<file path="config.mk">
export PLATFORM = ihp-sg13g2
export DESIGN_NAME = window_slide_sequencer
export DESIGN_NICKNAME = d
export VERILOG_FILES = /design/src/rtl/window_slide_sequencer.sv
export SDC_FILE = /design/constraint.sdc
export NUM_CORES = 1
export LEC_CHECK = 0
export BUFFER_PORTS_ARGS = -buffer_cell sg13g2_buf_2
export CORE_UTILIZATION = 57
export DETAILED_ROUTE_END_ITERATION = 7
export PLACE_DENSITY = 0.81
export SLEW_MARGIN = 30
export SYNTH_ARGS = -nofsm -noshare
export SYNTH_HDL_FRONTEND = slang
export SYNTH_SLANG_ARGS = --single-unit
</file>
<file path="constraint.sdc">
create_clock -name clk -period 1.59 [get_ports clk]
set_input_delay 0.0795 -clock clk [delete_from_list [all_inputs] [get_ports clk]]
set_output_delay 0.0795 -clock clk [all_outputs]
set_load 0.01 [all_outputs]
</file>
<file path="src/rtl/window_slide_sequencer.sv">
// rtl/window_slide_sequencer.sv - sequences a window-slide wrapper and buffers its windows for a downstream consumer
//
// Drives one frame through the wrapper: a start strobe, then one slide per
// window, never more than one request outstanding.  Each window is tagged with
// its raster index and queued in a small FIFO; a slide is only issued while
// the FIFO has room, so a push can never land in a full FIFO.
//
// Optional feature: define WS_SEQ_STALL_CNT_EN to build the stall counter.
//
// Ports
//   clk          in   clock, all state changes on posedge
//   rst          in   synchronous active-low reset
//   frame_start  in   request one frame (honoured only in IDLE)
//   frame_abort  in   synchronous abort, highest priority
//   frame_busy   out  high whenever not IDLE
//   frame_done   out  one-cycle pulse once all windows have left the FIFO
//   ws_start     out  start strobe to wrapper
//   ws_slide     out  slide request to wrapper
//   ws_window    in   window bits from wrapper
//   ws_valid     in   wrapper window-valid strobe
//   m_valid      out  FIFO not empty
//   m_ready      in   downstream accept
//   m_window     out  FIFO head window
//   m_index      out  FIFO head raster index
//   stall_cycles out  stall counter (0 unless WS_SEQ_STALL_CNT_EN)

module window_slide_sequencer #(
   parameter int IMAGE_ROW_LEN = 32,
   parameter int IMAGE_COL_LEN = 32,
   parameter int KERNEL_SIZE   = 3,
   parameter int STRIDE        = 1,
   parameter int FIFO_DEPTH    = 4,
   localparam int NW = ((IMAGE_ROW_LEN - KERNEL_SIZE) / STRIDE + 1) *
                       ((IMAGE_COL_LEN - KERNEL_SIZE) / STRIDE + 1),
   localparam int IW = (NW > 1) ? $clog2(NW) : 1,
   localparam int WW = KERNEL_SIZE * KERNEL_SIZE
) (
   input  logic          clk,
   input  logic          rst,
   input  logic          frame_start,
   input  logic          frame_abort,
   output logic          frame_busy,
   output logic          frame_done,
   output logic          ws_start,
   output logic          ws_slide,
   input  logic [WW-1:0] ws_window,
   input  logic          ws_valid,
   output logic          m_valid,
   input  logic          m_ready,
   output logic [WW-1:0] m_window,
   output logic [IW-1:0] m_index,
   output logic [31:0]   stall_cycles
);

   localparam int PW = (FIFO_DEPTH > 2) ? $clog2(FIFO_DEPTH) : 1;
   localparam int CW = PW + 1;
   localparam logic [CW-1:0] DEPTH_C = CW'(FIFO_DEPTH);
   localparam logic [IW-1:0] LAST_C  = IW'(NW - 1);

   typedef enum logic [2:0] {
      S_IDLE     = 3'd0,
      S_START    = 3'd1,
      S_WAIT_WIN = 3'd2,
      S_SLIDE    = 3'd3,
      S_DRAIN    = 3'd4
   } state_t;

   state_t        state_q, state_d;
   logic [IW-1:0] wcnt_q, wcnt_d;

   logic [PW-1:0] wr_ptr_q, wr_ptr_d;
   logic [PW-1:0] rd_ptr_q, rd_ptr_d;
   logic [CW-1:0] count_q, count_d;
   logic [WW-1:0] win_mem_q [FIFO_DEPTH];
   logic [IW-1:0] idx_mem_q [FIFO_DEPTH];

   logic fifo_empty;
   logic fifo_full;
   logic push;
   logic pop;

   assign fifo_empty = (count_q == '0);
   assign fifo_full  = (count_q == DEPTH_C);

   // Abort outranks a window arriving in the same cycle.
   assign push = (state_q == S_WAIT_WIN) && ws_valid && !frame_abort;
   assign pop  = !fifo_empty && m_ready;

   // ---------------------------------------------------------------- state register
   always_ff @(posedge clk) begin
      if (!rst) begin
         state_q  <= S_IDLE;
         wcnt_q   <= '0;
         wr_ptr_q <= '0;
         rd_ptr_q <= '0;
         count_q  <= '0;
      end else begin
         state_q  <= state_d;
         wcnt_q   <= wcnt_d;
         wr_ptr_q <= wr_ptr_d;
         rd_ptr_q <= rd_ptr_d;
         count_q  <= count_d;
      end
   end

   // Storage needs no reset: the head is masked to zero while the FIFO is empty.
   always_ff @(posedge clk) begin
      if (push) begin
         win_mem_q[wr_ptr_q] <= ws_window;
         idx_mem_q[wr_ptr_q] <= wcnt_q;
      end
   end

   // ---------------------------------------------------------------- next state
   always_comb begin
      state_d = state_q;
      wcnt_d  = wcnt_q;
      if (frame_abort) begin
         state_d = S_IDLE;
         wcnt_d  = '0;
      end else begin
         case (state_q)
            S_IDLE: begin
               if (frame_start) begin
                  state_d = S_START;
                  wcnt_d  = '0;
               end
            end
            S_START: state_d = S_WAIT_WIN;
            S_WAIT_WIN: begin
               if (ws_valid) begin
                  if (wcnt_q == LAST_C) begin
                     state_d = S_DRAIN;
                  end else begin
                     wcnt_d  = wcnt_q + IW'(1);
                     state_d = S_SLIDE;
                  end
               end
            end
            S_SLIDE: begin
               if (!fifo_full) state_d = S_WAIT_WIN;
            end
            S_DRAIN: begin
               if (fifo_empty) state_d = S_IDLE;
            end
            default: state_d = S_IDLE;
         endcase
      end
   end

   always_comb begin
      wr_ptr_d = wr_ptr_q;
      rd_ptr_d = rd_ptr_q;
      count_d  = count_q;
      if (frame_abort) begin
         wr_ptr_d = '0;
         rd_ptr_d = '0;
         count_d  = '0;
      end else begin
         // Pointers wrap naturally because FIFO_DEPTH is a power of two.
         wr_ptr_d = wr_ptr_q + PW'(push);
         rd_ptr_d = rd_ptr_q + PW'(pop);
         count_d  = count_q + CW'(push) - CW'(pop);
      end
   end

   // ---------------------------------------------------------------- outputs
   always_comb begin
      frame_busy = 1'b0;
      frame_done = 1'b0;
      ws_start   = 1'b0;
      ws_slide   = 1'b0;
      case (state_q)
         S_IDLE:     frame_busy = 1'b0;
         S_START: begin
            frame_busy = 1'b1;
            ws_start   = !frame_abort;
         end
         S_WAIT_WIN: frame_busy = 1'b1;
         S_SLIDE: begin
            frame_busy = 1'b1;
            // Suppressed on abort so the wrapper is not left with a stray request.
            ws_slide   = !fifo_full && !frame_abort;
         end
         S_DRAIN: begin
            frame_busy = 1'b1;
            frame_done = fifo_empty && !frame_abort;
         end
         default:    frame_busy = 1'b0;
      endcase
   end

   assign m_valid  = !fifo_empty;
   assign m_window = fifo_empty ? '0 : win_mem_q[rd_ptr_q];
   assign m_index  = fifo_empty ? '0 : idx_mem_q[rd_ptr_q];

`ifdef WS_SEQ_STALL_CNT_EN
   logic [31:0] stall_q, stall_d;

   always_comb begin
      stall_d = stall_q;
      if ((state_q == S_IDLE) && frame_start && !frame_abort) begin
         stall_d = '0;
      end else if ((((state_q == S_SLIDE) && fifo_full) || (m_valid && !m_ready)) &&
                   (stall_q != 32'hFFFF_FFFF)) begin
         stall_d = stall_q + 32'd1;
      end
   end

   always_ff @(posedge clk) begin
      if (!rst) begin
         stall_q <= '0;
      end else begin
         stall_q <= stall_d;
      end
   end

   assign stall_cycles = stall_q;
`else
   assign stall_cycles = '0;
`endif

endmodule

</file>
==> results.json, run 1 <==
{
  "status": "finished with violations",
  "violations": "max-fanout violations",
  "metal2_length_um": 7483,
  "crit_end": "m_index[6]",
  "crit_path_end_kind": "output pin",
  "slew_headroom_pct": 88.69,
  "drv_cap": 0,
  "ant_nets": 0,
  "power_density_mw_per_mm2": 472.4,
  "multi_input_area_mm2": 0.003409,
  "clk-insertion-delay-late_ns": 0.33,
  "power_leakage_nw": 354.3,
  "diodes": 0,
  "startpoint": "rd_ptr_q[0]",
  "r2r-end": "idx_mem_q[1][8]",
  "routed_via_density": 5.400,
  "nNetsFinal": 565,
  "synth-seq-cells": 96,
  "place_inst": 520,
  "cts_tree": "built",
  "ir_drop_mv": 5.760,
  "grt_first_pass_wirelength_um": 21910,
  "synth_area_mm2": 0.008794,
  "initial_core_util_pct": 58.71,
  "io_pins": 71,
  "metal3_wirelength_um": 5959,
  "gp_congestion": 0.5296,
  "port_buffers": 38,
  "dr.pass1.iters": 4,
  "path_class": "reg2out",
  "clockBufferDepth": 2,
  "clk_pin_slew_ns": 0.04,
  "syn_avg_cell_area_um2": 22.26,
  "fin_skew_ns": 0.004494,
  "final_area_mm2": 0.01023,
  "drv_slew": 0,
  "drv_fanout": 1,
  "netlist_instances": 395,
  "period_needed_ns": 1.443,
  "ff_latch_area_mm2": 0.004703,
  "reg2regPathDepth": 6,
  "dr_total_vias": 2959,
  "cts_made_buffers": 17,
  "grt_antenna_before_repair": 0,
  "arrival_ns": 1.36,
  "worst-r2r-setup-slack_ns": 0.20,
  "root_buffer": "buf_4",
  "setup_viol": 0,
  "drive_above_1_share_pct": 12.59,
  "postPlaceCellArea_mm2": 0.009647,
  "first_global_vias": 3333,
  "path_max_fanout": 8,
  "synth_cell_types": 35,
  "r2r_start": "state_q[1]",
  "dpl_worst_slack_ns": 0.2249,
  "critPathRequiredTime_ns": 1.51,
  "finalHoldViolations": 0,
  "chipHeight_um": 159.2,
  "route.detailed.drc": 0,
  "taps": 0,
  "die-area_mm2": 0.02535,
  "fillers": 674,
  "globalRouteTotalUtil_pct": 7.512,
  "clock_sinks": 96,
  "fmax_ghz": 0.6931,
  "final_cell_mix": "96 x dfrbpq_1, 96 x tiehi, 80 x mux2_1",
  "wl_per_cell_um": 24.73,
  "syn2layout_area_growth_pct": 16.36,
  "synth_warnings": 1,
  "grt_setup_unrepaired": "false",
  "drtIter0Drc": 95,
  "stdcell_count": 548,
  "tns_ns": 0,
  "ys_seq_area_share_pct": 53.48,
  "worstMarginPinSlew_ns": 0.2835,
  "h-tree-depth": 4,
  "metal4WireLength_um": 108,
  "worstHoldPathCells": 4,
  "grt_overflow": 0,
  "hold_class": "in2reg",
  "startpoint_type": "flip-flop",
  "dp_hpwl_um": 10490,
  "drt_wl_total_um": 13550,
  "setup_ws_ns": 0.1472,
  "rows": 32,
  "post-route-period-util_pct": 90.74,
  "grt_start_max_net_pins": 17,
  "die_w_um": 159.2,
  "core-area_mm2": 0.01498
}
## synth_stat cells (all sizes together)
| cell | number | share of area, % |
|---|---|---|
| a21o | 2 | 0.29 |
| a21oi | 11 | 1.1 |
| a221oi | 1 | 0.17 |
| and2 | 25 | 2.6 |
| and3 | 3 | 0.43 |
| and4 | 5 | 0.83 |
| buf | 66 | 7.1 |
| dfrbpq | 96 | 53 |
| inv | 9 | 0.56 |
| mux2 | 80 | 17 |
| mux4 | 19 | 8.2 |
| nand2 | 7 | 0.62 |
| nand2b | 3 | 0.37 |
| nand3 | 9 | 0.93 |
| nand3b | 5 | 0.72 |
| nand4 | 3 | 0.37 |
| nor2 | 18 | 1.5 |
| nor2b | 3 | 0.31 |
| nor3 | 10 | 1.1 |
| nor4 | 4 | 0.62 |
| o21ai | 5 | 0.52 |
| or2 | 1 | 0.10 |
| or4 | 1 | 0.17 |
| tiehi | 1 | 0.083 |
| tielo | 1 | 0.083 |
| xnor2 | 4 | 0.66 |
| xor2 | 3 | 0.50 |
## worst min-delay path by stage
stage,slack (ns),to,startpoint
final,0.03,wr_ptr_q[0],frame_abort
after global routing,0.005,wr_ptr_q[0],frame_abort
after CTS,0.01,wr_ptr_q[0],frame_abort
after detailed placement,0.28,idx_mem_q[2][9],idx_mem_q[2][9]
after global placement,0.28,idx_mem_q[2][9],idx_mem_q[2][9]
after floorplan,0.21,win_mem_q[1][0],ws_window[0]
## logic make-up (layout without fill, tap and decap cells)
family,count (synthesis),in the layout,synth area share [%]
mux,99,99,24.74
simple gates,97,97,10.69
flops,96,96,53.48
buf+inv,75,102,7.675
compound gates,19,19,2.104
xor+xnor,7,7,1.155
other cells,2,128,0.1651
## power by group
part	internal, mW	switching [mW]
combinational	0.0844	0.0891
sequential	3.32	0.0151
clock	0.758	0.568
## final cells by class
cell class                 count  share of cell area [%]
clock buffer                  17                   3.830
inverter                       9                  0.4965
multi-input combinational    222                   33.32
sequential                    96                   45.96
tie                          128                   9.078
timing repair buffer          76                   7.323
## through the flow
stage	util (%)	hold WS [ns]	total power, mW
6_report	68.31	0.02530	4.835
3_5_place_dp	64.40	0.2789	3.520
3_3_place_gp	64.40	0.2754	3.516
2_1_floorplan	-	0.2086	3.501
5_1_grt	68.31	0.005126	4.974
4_1_cts	68.22	0.01403	4.848
## critical path, cell delays in order (launching register included)
cell and delay (ns):
dfrbpq_1 0.34, buf_4 0.26, mux4_1 0.25, and2_1 0.09, buf_2 0.09
## per-layer routing
| layer | share of wire [%] | global-route usage [%] | up-vias |
|---|---|---|---|
| Metal5 | 0 | 0 | - |
| Metal2 | 55 | 19.06 | 1320 |
| Metal1 | - | - | 1625 |
| Metal3 | 44 | 11.84 | 14 |
| Metal4 | 0.80 | 0 | 0 |
## repair_timing
item / 4_1_cts / 5_1_grt
hold buffers: 11 / 0
endpoints found under the hold margin: 38 / 0
resized for setup: 0 / 3
setup buffers: 0 / 0
setup endpoints to repair: 0 / 19
## sequential cells by signal, indices dropped and copies added, names as in the netlist
| signal | count |
|---|---|
| wr_ptr_q | 2 |
| rd_ptr_q | 2 |
| wcnt_q | 10 |
| state_q | 3 |
| win_mem_q | 36 |
| idx_mem_q | 40 |
| count_q | 3 |
No activity file was read; power rests on OpenSTA's default activity.
==> inputs of run 2 (changes only) <==
Settings changed: PLACE_DENSITY 0.81 to default, PLACE_DENSITY_LB_ADDON from default to 0.25.
==> results.json, run 2 (synthesis results as in run 1) <==
{
  "setup_viol": 0,
  "crit_path_end_kind": "output pin",
  "dr_total_vias": 2977,
  "dpl_worst_slack_ns": 0.2429,
  "slew_headroom_pct": 89.67,
  "fmax_ghz": 0.7159,
  "hold_class": "in2reg",
  "clk-insertion-delay-late_ns": 0.34,
  "cts_made_buffers": 17,
  "taps": 0,
  "core-area_mm2": 0.01498,
  "layout_commonest_cell": "tiehi",
  "tns_ns": 0,
  "stdcell_count": 549,
  "violations": "max-fanout violations",
  "fin_skew_ns": 0.007072,
  "dr.pass1.iters": 4,
  "metal3_wirelength_um": 6137,
  "startpoint_type": "flip-flop",
  "power_leakage_nw": 355.4,
  "path_class": "reg2out",
  "drtIter0Drc": 89,
  "rows": 32,
  "biggestRegsByFlops": "idx_mem_q: 40 flops, win_mem_q: 36 flops, wcnt_q: 10 flops",
  "clock_sinks": 96,
  "power_density_mw_per_mm2": 472.5,
  "cts_tree": "built",
  "critPathRequiredTime_ns": 1.51,
  "metal2_length_um": 7232,
  "path_max_fanout": 7,
  "fillers": 686,
  "place_inst": 522,
  "initial_core_util_pct": 58.71,
  "drv_slew": 0,
  "routed_via_density": 5.423,
  "final_cell_mix": "96 x tiehi, 95 x dfrbpq_1, 80 x mux2_1",
  "gp_congestion": 0.5525,
  "grt_overflow": 0,
  "root_buffer": "buf_4",
  "wl_per_cell_um": 24.53,
  "nNetsFinal": 566,
  "largest_reg_flops": 40,
  "drt_wl_total_um": 13470,
  "route.detailed.drc": 0,
  "drive_above_1_share_pct": 12.57,
  "diodes": 0,
  "status": "finished with violations",
  "chipHeight_um": 159.2,
  "grt_antenna_before_repair": 0,
  "die-area_mm2": 0.02535,
  "metal4WireLength_um": 95,
  "grt_start_max_net_pins": 17,
  "post-route-period-util_pct": 87.85,
  "syn2layout_area_growth_pct": 16.22,
  "clk_pin_slew_ns": 0.03,
  "io_pins": 71,
  "drv_fanout": 1,
  "grt_setup_unrepaired": "false",
  "ant_nets": 0,
  "regMostFlops": "idx_mem_q",
  "clockBufferDepth": 2,
  "period_needed_ns": 1.397,
  "fin_util_pct": 68.23,
  "h-tree-depth": 4,
  "grt_first_pass_wirelength_um": 21430,
  "hold_slack_ns": 0.01577,
  "finalHoldViolations": 0,
  "globalRouteTotalUtil_pct": 7.388,
  "ir_drop_mv": 7.019,
  "arrival_ns": 1.32,
  "port_buffers": 38,
  "worstMarginPinSlew_ns": 0.2591,
  "drv_cap": 0,
  "die_w_um": 159.2,
  "dp_hpwl_um": 10380,
  "first_global_vias": 3275,
  "setup_ws_ns": 0.1932
}
run 2: final timing paths:
check	start	to	slack [ns]	cells after the start
hold / removal	frame_abort	wr_ptr_q[0]	0.02	4
setup / recovery	count_q[1]	m_window[4]	0.19	5
hold reg to reg	idx_mem_q[2][9]	idx_mem_q[2][9]	0.30	2
setup reg to reg	state_q[1]	idx_mem_q[3][4]	0.22	5
run 2: metal layers:
metal / share of wire (%) / GRT usage [%]
Metal2: 54 / 18.24
Metal3: 46 / 12.03
Metal4: 0.71 / 0
Metal5: 0 / 0
run 2: repair_timing:
| item | CTS | global route |
|---|---|---|
| gates resized for setup | 0 | 3 |
| hold buffers | 9 | 1 |
| setup buffers | 0 | 0 |
| hold endpoints to repair | 36 | 1 |
| endpoints found under the setup margin | 0 | 7 |
run 2: critical path, cell delays in order, from the launching register on:
cell,delay [ns]
dfrbpq_1,0.23
nor3_1,0.25
inv_2,0.13
buf_1,0.19
and2_1,0.11
buf_2,0.08
run 2: layout make-up:
| cell class | count | area [um^2] | share of cell area, % |
|---|---|---|---|
| Sequential cell | 96 | 4705 | 46.03 |
| Multi-Input combinational cell | 222 | 3402 | 33.29 |
| Tie cell | 128 | 929.0 | 9.089 |
| Timing Repair Buffer | 77 | 742.1 | 7.261 |
| Clock buffer | 17 | 391.9 | 3.835 |
| Inverter | 9 | 50.80 | 0.4971 |
run 2: power by group:
part	internal, mW	switching (mW)	total, mW
clock network	0.758	0.563	1.32
registers	3.32	0.0160	3.34
logic	0.0827	0.0896	0.172
run 2: metrics by stage:
stage	total power [mW]	cell area (um^2)
floorplan	3.501	9709
global placement	3.516	9656
detailed placement	3.521	9656
CTS	4.847	10200
global route	4.968	10220
finish	4.830	10220
==> inputs of run 3 (changes only) <==
Settings changed: CORE_MARGIN from default to 20, GPL_TIMING_DRIVEN from default to 0.
==> results.json, run 3 (synthesis results as in run 1) <==
{
  "status": "finished with violations",
  "violations": "max-fanout violations",
  "fin_skew_ns": 0.005425,
  "drv_fanout": 1,
  "clk-insertion-delay-late_ns": 0.34,
  "diodes": 0,
  "drv_slew": 0,
  "setup_ws_ns": 0.08732,
  "worstPathCellList": "buf_8 -> buf_4 -> nand2b_2 -> or4_1 -> buf_4 -> nor3_2 -> buf_8 -> buf_8 -> buf_8 -> buf_8 -> mux2_1",
  "fin_total_pwr_mw": 4.857,
  "period_needed_ns": 1.503,
  "io_pins": 71,
  "worstMarginPinSlew_ns": 0.3028,
  "finalHoldViolations": 0,
  "first_global_vias": 3511,
  "root_buffer": "buf_4",
  "globalRouteTotalUtil_pct": 7.972,
  "ant_nets": 0,
  "dr.pass1.iters": 4,
  "drtIter0Drc": 127,
  "regMostFlops": "idx_mem_q",
  "nNetsFinal": 628,
  "drive_above_1_share_pct": 15.22,
  "slew_headroom_pct": 87.92,
  "chipHeight_um": 164.2,
  "wl_per_cell_um": 24.85,
  "grt_first_pass_wirelength_um": 23810,
  "gp_congestion": 0.5342,
  "syn2layout_area_growth_pct": 23.97,
  "power_density_mw_per_mm2": 445.5,
  "h-tree-depth": 4,
  "dpl_worst_slack_ns": -0.5046,
  "dr_total_vias": 3229,
  "biggestRegsByFlops": "idx_mem_q: 40 flops, win_mem_q: 36 flops, wcnt_q: 10 flops",
  "core-area_mm2": 0.01498,
  "die-area_mm2": 0.02696,
  "crit_path_end_kind": "flip-flop",
  "initial_core_util_pct": 58.71,
  "clk_pin_slew_ns": 0.04,
  "fmax_ghz": 0.6655,
  "grt_setup_unrepaired": "false",
  "largest_reg_flops": 40,
  "worst-r2r-setup-slack_ns": 0.09,
  "cp_slowest_cell": "dfrbpq_1",
  "cp_common_cell": "buf_8",
  "routed_via_density": 5.285,
  "path_max_fanout": 8,
  "stdcell_count": 611,
  "place_inst": 581,
  "post-route-period-util_pct": 94.51,
  "power_leakage_nw": 327.4,
  "drt_wl_total_um": 15180,
  "cts_tree": "built",
  "final_area_mm2": 0.01090,
  "final_cell_mix": "96 x dfrbpq_1, 96 x tiehi, 80 x mux2_1",
  "hold_class": "in2reg",
  "die_w_um": 164.2,
  "critPathRequiredTime_ns": 1.81,
  "clock_sinks": 96,
  "clockBufferDepth": 2,
  "drv_cap": 0,
  "fin_util_pct": 72.78,
  "taps": 0,
  "grt_overflow": 0,
  "path_class": "reg2reg",
  "grt_antenna_before_repair": 0,
  "arrival_ns": 1.72,
  "port_buffers": 37,
  "postPlaceCellArea_mm2": 0.01021,
  "route.detailed.drc": 0,
  "cts_made_buffers": 17,
  "rows": 32,
  "critPathMaxStageDelay_ns": 0.18,
  "grt_start_max_net_pins": 17,
  "setup_viol": 0,
  "dp_hpwl_um": 11970,
  "startpoint_type": "flip-flop",
  "ir_drop_mv": 8.069
}
-- run 3: layer usage --
metal | routed length, um | track usage (%)
Metal2 | 8275 | 20.28
Metal3 | 6719 | 12.50
Metal4 | 183 | 0
Metal5 | 4 | 0
-- run 3: worst paths after layout --
kind | from | endpoint | depth (start not counted)
worst min register to register | idx_mem_q[2][9] | idx_mem_q[2][9] | 2
worst max register to register | state_q[2] | win_mem_q[0][1] | 11
worst min-delay path | ws_valid | state_q[1] | 4
worst max-delay path | state_q[2] | win_mem_q[0][1] | 11
-- run 3: layout make-up --
| class | instances | area, um^2 |
|---|---|---|
| plain buffers | 66 | 635.0 |
| clock buffers | 17 | 391.9 |
| fillers | 637 | 4077 |
| inverters | 9 | 48.99 |
| multi-input cells | 222 | 3420 |
| flip-flops and latches | 96 | 4703 |
| tie cells | 128 | 929.0 |
| repair buffers | 73 | 774.7 |
-- run 3: power breakdown --
part           internal (mW)  switching, mW
Combinational          0.100          0.100
Clock                  0.759          0.564
Sequential              3.32         0.0146
-- run 3: critical path: cells and delay by family, from the launching register on --
kind	cells	cell delay, ns
mux	1	0.17
buf+inv	7	0.62
flops	1	0.18
simple gates	3	0.39
-- run 3: through the flow --
| stage | TNS, ns | hold WS (ns) |
|---|---|---|
| CTS | 0 | 0.009104 |
| finish | 0 | 0.02548 |
| floorplan | 0 | 0.2086 |
| detailed placement | -8.929 | 0.2942 |
| global route | 0 | 0.01278 |
| global placement | 0 | 0.2720 |
-- run 3: timing repair --
item / 4_1_cts / 5_1_grt
cloned: 0 / 0
endpoints found under the setup margin: 66 / 49
pin swaps: 2 / 2
resized for setup: 17 / 8
hold endpoints to repair: 38 / 0
setup buffers: 2 / 1
hold buffers: 10 / 0
